==> config.mk <==
export PLATFORM = asap7
export DESIGN_NAME = tt_um_crc3_check
export DESIGN_NICKNAME = d
export VERILOG_FILES = /design/src/rtl/tt_um_crc3_check.sv
export SDC_FILE = /design/constraint.sdc
export NUM_CORES = 1
export LEC_CHECK = 0
export BUFFER_PORTS_ARGS = -buffer_cell BUFx4_ASAP7_75t_R
export CAP_MARGIN = 40
export CELL_PAD_IN_SITES_DETAIL_PLACEMENT = 1
export CELL_PAD_IN_SITES_GLOBAL_PLACEMENT = 1
export CORE_ASPECT_RATIO = 0.6
export CORE_MARGIN = 1
export CORE_UTILIZATION = 40
export CORNER = BC
export CTS_BUF_LIST = BUFx16f_ASAP7_75t_R
export CTS_CLUSTER_DIAMETER = 8
export DETAILED_ROUTE_END_ITERATION = 10
export PLACE_DENSITY_LB_ADDON = 0.1
export RECOVER_POWER = 25
export SETUP_SLACK_MARGIN = 5.0
export SYNTH_ARGS = -nofsm -noshare
export SYNTH_HDL_FRONTEND = slang
export SYNTH_SLANG_ARGS = --single-unit
==> constraint.sdc <==
# times in ps, capacitances in fF
create_clock -name clk -period 240 [get_ports clk]
set_clock_uncertainty 10 [all_clocks]
set_input_delay 48 -clock clk [delete_from_list [all_inputs] [get_ports clk]]
set_output_delay 48 -clock clk [all_outputs]
set_load 3 [all_outputs]
==> src/rtl/tt_um_crc3_check.sv <==
// tt_um_crc3_check: serial CRC-3 (x^3 + x + 1) frame checker.
// Receives 5 message bits then 3 CRC bits MSB-first on ui_in[1], framed by
// ui_in[0]. Latches the recovered message, a pass/fail verdict and a sticky
// error flag.
// Optional feature: define CRC3_CHECK_COUNTERS_EN to build the saturating
// good/bad frame counters driven onto uio_out.
module tt_um_crc3_check (
    input  logic       clk,
    input  logic       rst_n,
    input  logic       ena,
    input  logic [7:0] ui_in,
    output logic [7:0] uo_out,
    input  logic [7:0] uio_in,
    output logic [7:0] uio_out,
    output logic [7:0] uio_oe
);

    typedef enum logic [1:0] {
        IDLE  = 2'd0,
        SHIFT = 2'd1,
        DONE  = 2'd2
    } state_t;

    state_t     state;
    state_t     state_next;
    logic [2:0] idx;
    logic [4:0] msg;
    logic [4:0] msg_out;
    logic [2:0] lfsr;
    logic [2:0] rxcrc;
    logic       frame_done;
    logic       crc_ok;
    logic       sticky_err;

    logic       strobe;
    logic       din;
    logic       clr;
    logic       take;
    logic       last;
    logic       leave;
    logic       lfsr_in;
    logic [2:0] lfsr_next;
    logic       ok;
    logic       unused;

    assign strobe = ui_in[0];
    assign din    = ui_in[1];
    assign clr    = ena & ui_in[2];
    assign unused = &{1'b0, uio_in, ui_in[7:3]};

    // CRC bits are clocked into the LFSR as zeros; message bits feed it directly.
    assign lfsr_in   = (idx < 3'd5) ? din : 1'b0;
    assign lfsr_next = {lfsr_in ^ lfsr[2] ^ lfsr[0], lfsr[2:1]};
    assign ok        = (lfsr_next == {rxcrc[1:0], din});

    // State register.
    // NOTE: sequential state uses non-blocking assignments so every register
    // samples pre-edge values regardless of statement order.
    always_ff @(posedge clk or negedge rst_n) begin
        if (!rst_n) begin
            state <= IDLE;
        end else begin
            state <= state_next;
        end
    end

    // Next-state decode and per-cycle datapath strobes.
    // NOTE: every output of this block gets a default first, so no path
    // leaves a value unassigned and no latch is inferred.
    always_comb begin
        state_next = state;
        take       = 1'b0;
        last       = 1'b0;
        leave      = 1'b0;
        if (ena) begin
            case (state)
                IDLE: begin
                    if (strobe) begin
                        take       = 1'b1;
                        state_next = SHIFT;
                    end
                end
                SHIFT: begin
                    if (strobe) begin
                        take = 1'b1;
                        if (idx == 3'd7) begin
                            last       = 1'b1;
                            state_next = DONE;
                        end
                    end
                end
                DONE: begin
                    if (!strobe) begin
                        leave      = 1'b1;
                        state_next = IDLE;
                    end
                end
                default: state_next = IDLE;
            endcase
        end
    end

    // Bit shifting, LFSR, verdict and message latch.
    always_ff @(posedge clk or negedge rst_n) begin
        if (!rst_n) begin
            idx        <= 3'd0;
            msg        <= 5'd0;
            msg_out    <= 5'd0;
            lfsr       <= 3'd0;
            rxcrc      <= 3'd0;
            frame_done <= 1'b0;
            crc_ok     <= 1'b0;
        end else begin
            if (take) begin
                idx  <= idx + 3'd1;
                lfsr <= lfsr_next;
                if (idx < 3'd5) begin
                    msg <= {msg[3:0], din};
                end else begin
                    rxcrc <= {rxcrc[1:0], din};
                end
            end
            if (last) begin
                msg_out    <= msg;
                crc_ok     <= ok;
                frame_done <= 1'b1;
            end
            if (leave) begin
                frame_done <= 1'b0;
                crc_ok     <= 1'b0;
                lfsr       <= 3'd0;
                idx        <= 3'd0;
                rxcrc      <= 3'd0;
            end
        end
    end

    // Sticky error: set by a failed frame, cleared by clear (clear wins).
    always_ff @(posedge clk or negedge rst_n) begin
        if (!rst_n) begin
            sticky_err <= 1'b0;
        end else if (clr) begin
            sticky_err <= 1'b0;
        end else if (last && !ok) begin
            sticky_err <= 1'b1;
        end
    end

    assign uo_out = {sticky_err, crc_ok, frame_done, msg_out};

`ifdef CRC3_CHECK_COUNTERS_EN
    logic [3:0] good_cnt;
    logic [3:0] bad_cnt;

    // Saturating frame counters; clear overrides a same-cycle increment.
    always_ff @(posedge clk or negedge rst_n) begin
        if (!rst_n) begin
            good_cnt <= 4'd0;
            bad_cnt  <= 4'd0;
        end else if (clr) begin
            good_cnt <= 4'd0;
            bad_cnt  <= 4'd0;
        end else if (last) begin
            if (ok) begin
                if (good_cnt != 4'd15) good_cnt <= good_cnt + 4'd1;
            end else begin
                if (bad_cnt != 4'd15) bad_cnt <= bad_cnt + 4'd1;
            end
        end
    end

    assign uio_out = {bad_cnt, good_cnt};
    assign uio_oe  = 8'hFF;
`else
    assign uio_out = 8'h00;
    assign uio_oe  = 8'h00;
`endif

endmodule

# == After elaboration in Yosys (flattened, before gate mapping) ==
# Cells that the tools add are included.
# word_totals
ff_bits,23
in_bits,19
out_inout_bits,24
# op_classes
addsub,1
order_cmp,1
n_eq_ne,9
muxes,29
bitwise_logic,3
reduce_logical,10
# op_table
operator,n
2-to-1 mux 1 bit,17
2-to-1 mux 2 bit,7
2-to-1 mux 3 bit,4
"!= test 2 bit, second input constant",5
one-hot mux 2 bit (3 select lines),1
nonzero test 2 bit,3
AND reduction 5 bit,1
AND reduction 2 bit,2
"adder 3 x 1 -> 3 bit, second input constant",1
equality test 3 bit,1
"equality test 3 bit, second input constant",1
"< comparator 3 bit, second input constant",1
"equality test 2 x 1 -> 1 bit, second input constant",1
"equality test 2 bit, second input constant",1
zero test 2 bit,1
OR reduction 2 bit,1
bitwise XOR 1 bit,2
AND 1 bit,1
logical AND 1 bit,1
zero test 1 bit,1

# == Depth between registers and ports, before layout ==
# logic_depth
depth_word,9
depth_mapped,6
mapped_depth_nobuf,5

# == Worst setup path before layout ==
# No wires, ideal clock.
# synth_path
path_type,register to register
start,register lfsr[2]
end,register crc_ok
setup_ps,14.7
t_arrival_ps,151.3
path_slack_ps,64.0
path_stages_with_launch,6
n_path_buf,0
period_less_slack_ps,176.0
path_cell_list,DFFASRHQNx1 XNOR2x1 XNOR2x2 XOR2x1 AND3x1 OA21x2
# synth_via
elab_chain_len,5
# synth_lines
element,line_no,rtl
from (decl),29,logic [2:0] lfsr;
from (signal assigned),116,lfsr <= lfsr_next;
bitwise XOR 1 bit (2 in series),53,"assign lfsr_next = {lfsr_in ^ lfsr[2] ^ lfsr[0], lfsr[2:1]};"
equality test 3 bit (*),54,"assign ok = (lfsr_next == {rxcrc[1:0], din});"
2-to-1 mux 1 bit (*),123,if (last) begin
2-to-1 mux 1 bit (*),128,if (leave) begin
to (signal assigned),125,crc_ok <= ok;
to (decl),32,logic crc_ok;
# Mark *: on every way between the ends. The rest lies on a longest branch, timed or not. The select of a mux whose other input is x is not followed.
# A chain may end at the register's enable or synchronous reset.

# == Worst setup path after layout ==
# layout_path
start,register idx[0]
end,register crc_ok
# layout_via
elab_chain_len,7
elab_cells_between_ends,13
classes_between,order compare: 1; eq/ne: 2; mux: 7; bitwise: 2; reduce/logical: 1
# layout_lines
element,line_no,rtl
from (decl),26,logic [2:0] idx;
from (signal assigned),115,idx <= idx + 3'd1;
< comparator 3 bit,52,assign lfsr_in = (idx < 3'd5) ? din : 1'b0;
2-to-1 mux 1 bit,52,
bitwise XOR 1 bit (2 in series),53,
equality test 3 bit,54,
2-to-1 mux 1 bit,123,
2-to-1 mux 1 bit,128,
# Several ways; a longest one is shown, not always the timed one. The select of a mux whose other input is x is not followed.

==> run metrics <==
status complete, no violations; Die W 10.74 um; Tot GR Track Use 5.351%; post-DP HPWL 236.8 um; Main synth FF type DFFASRHQNx1; vias in the first global route 1095; sequential share of power a little under two fifths; max_slew headroom 76.55%; count of input and output buffers 13; post-CTS resize count 0; worst setup path startpoint idx[0]$_DFFE_PN0P_; area of the mapped netlist between 15 and 20 um2; Clock Pin Slew Worst Setup and Hold Paths 10 ps; TNS Setup 0 ps; Crit path arrival time 196 ps; area share of the largest cell type after synthesis 47.57%; maximum VDD drop 7.803 mV; hold depth 2; startpoint types flip-flop; M3 wire length 136 um; fin crit share 79.48%; Crit Path Class reg2reg; min Tclk post-route 190.8 ps; Crit Path Max Fanout 13; DRC violations left 0; via density per instance about 5.5; antenna viol nets, final 0; Pre-antenna DRT Iters 2; Core Area 44.60 um2; M4 Routed Length 29 um; Post-synth ARST share 100.0%; CP Data Required Time between 200 and 250 ps; Finished Layout Cells 200; Layout Nets 182; postcts setup bufs 0; Mapped Cells 128; placed cells 196; final slew viol count 0; R2R cell count 4; reg2reg start idx[0]$_DFFE_PN0P_; GR Overflow Total 0; share of cells above drive strength 1 approximately 30%; cts bufs inserted 3; H-tree depth 1; max cap viols 0; Top Ports 43; final WL roughly 310 um; switch share 32.38%; first-pass GRT wire length 506 um; Site Rows 19; internal reg-to-reg setup slack around 49 ps; P_sw roughly 0.26 mW; Clk pwr share 21.3%; GPL Wtd Cong 0.5358; CTS tree built; worst skew pair latency 29 ps; ant diodes 0; DRT iter0 DRCs 38; Final Setup Violations 0; clk sinks 23; crit path capture type flip-flop; Hold WS 19.83 ps; Unique masters post-synth 30; Logic pwr share 41.2%; Cell Int Power 0.5393 mW; clk buf depth 2; Vias roughly 1100; syn_area_per_cell about 0.14 um2; P&R area growth vs syn 19.17%; Fillers approximately 300; die area 77.78 um2; Pwr per Cell Area 36520 mW/mm2; Initial Utilization 41.09%; fmax 5242 MHz; Tightest Pin Transition 75.04 ps; number of synthesized register bits 23; DIE HEIGHT 7.243 um; wl on M2 137 um; Final Hold Vio Count 0; synth warn 1; clock root buffer BUFx16f; Worst Hold Class in2reg; Lkg Pwr 10.97 nW; RSZ-0062 raised after global routing false; Final Util 48.97%; Yosys top cell by area DFFASRHQNx1; Routed WL per cell 1.570 um; Hold EP sticky_err$_DFFE_PN0P_; largest net degree at the start of global routing 24; Seq/Total Area, Yosys 47.57%; Post-CTS Hold Buffers 0; top cells by area, synth DFFASRHQNx1 (48%), BUFx2 (8.0%), OA21x2 (6.1%); most frequent cells in the layout DFFASRHQNx1 (23), TIEHIx1 (23), INVx1 (16), TIELOx1 (16), BUFx4 (12); hold path start ui_in[2]; r2r endpoint crc_ok$_DFFE_PN0P_
[per-stage QoR]
step	power, mW	cell area (um2)	setup slack [ps]
after floorplan	0.5729	19.95	64.02
after global placement	0.6281	20.86	44.04
after detailed placement	0.6311	20.86	43.25
after CTS	0.8023	21.87	50.03
after global routing	0.8237	21.84	43.73
final	0.7977	21.84	49.24
[cell usage after synthesis (all sizes together) (2+ instances only)]
cell and number:
AO21 6, OR4 2, AND3 7, OAI21 3, XNOR2 4, BUF 21, NAND2 11, OR2 2
NOR2 2, OA211 2, INV 15, DFFASRHQN 23, AOI21 4, OA21 11, AND2 5, XOR2 3
[cell families (layout without fill, tap and decap cells)]
| family | Yosys count | after routing | synth area share [%] |
|---|---|---|---|
| flops | 23 | 23 | 47.57 |
| compound gates | 29 | 29 | 17.18 |
| simple gates | 31 | 31 | 16.15 |
| other cells | 2 | 39 | 0.4773 |
| xor+xnor | 7 | 7 | 6.285 |
| buf+inv | 36 | 33 | 12.33 |
[worst max-delay path by stage]
stage / endpoint / slack (ps) / cells after the start
3_3_place_gp: crc_ok$_DFFE_PN0P_ / 44 / 6
6_report: crc_ok$_DFFE_PN0P_ / 49 / 4
5_1_grt: crc_ok$_DFFE_PN0P_ / 44 / 4
2_1_floorplan: crc_ok$_DFFE_PN0P_ / 64 / 5
3_5_place_dp: crc_ok$_DFFE_PN0P_ / 43 / 6
4_1_cts: crc_ok$_DFFE_PN0P_ / 50 / 4
[metal layers]
layer | track usage, % | vias up | share of wire [%]
M2 | 12.25 | 615 | 44
M1 | - | 419 | -
M7 | 0 | - | 0
M3 | 9.676 | 44 | 43
M4 | 2.751 | 13 | 9.2
M5 | 1.838 | 0 | 3.2
M6 | 0 | 0 | 0
[layout make-up]
cell class	instances	area, um2	share of cell area [%]
Tie cell	39	1.706	7.810
Multi-Input combinational cell	67	7.261	33.24
Tap cell	38	1.108	5.073
Clock buffer	3	0.9623	4.406
Inverter	15	0.6561	3.004
Sequential cell	23	8.719	39.92
Timing Repair Buffer	14	1.385	6.342
Clock inverter	1	0.04374	0.2003
[power groups by stage]
stage	Combinational, mW	Clock [mW]	Sequential (mW)
global route	0.344	0.176	0.304
finish	0.328	0.170	0.300
floorplan	0.278	0	0.295
global placement	0.326	0	0.302
detailed placement	0.329	0	0.303
CTS	0.331	0.171	0.300
[sequential cells by signal (all words and copies together), names as in the netlist]
signal	flops
msg	5
msg_out	5
idx	3
lfsr	3
rxcrc	2
state	2
crc_ok	1
frame_done	1
sticky_err	1
[worst max-delay path: stages (launching register included)]
cell	delay, ps
DFFASRHQNx1	55
OR4x1	42
NOR2x2	27
AND3x1	24
OA21x2	16
Power figures use the tool's default switching activity.
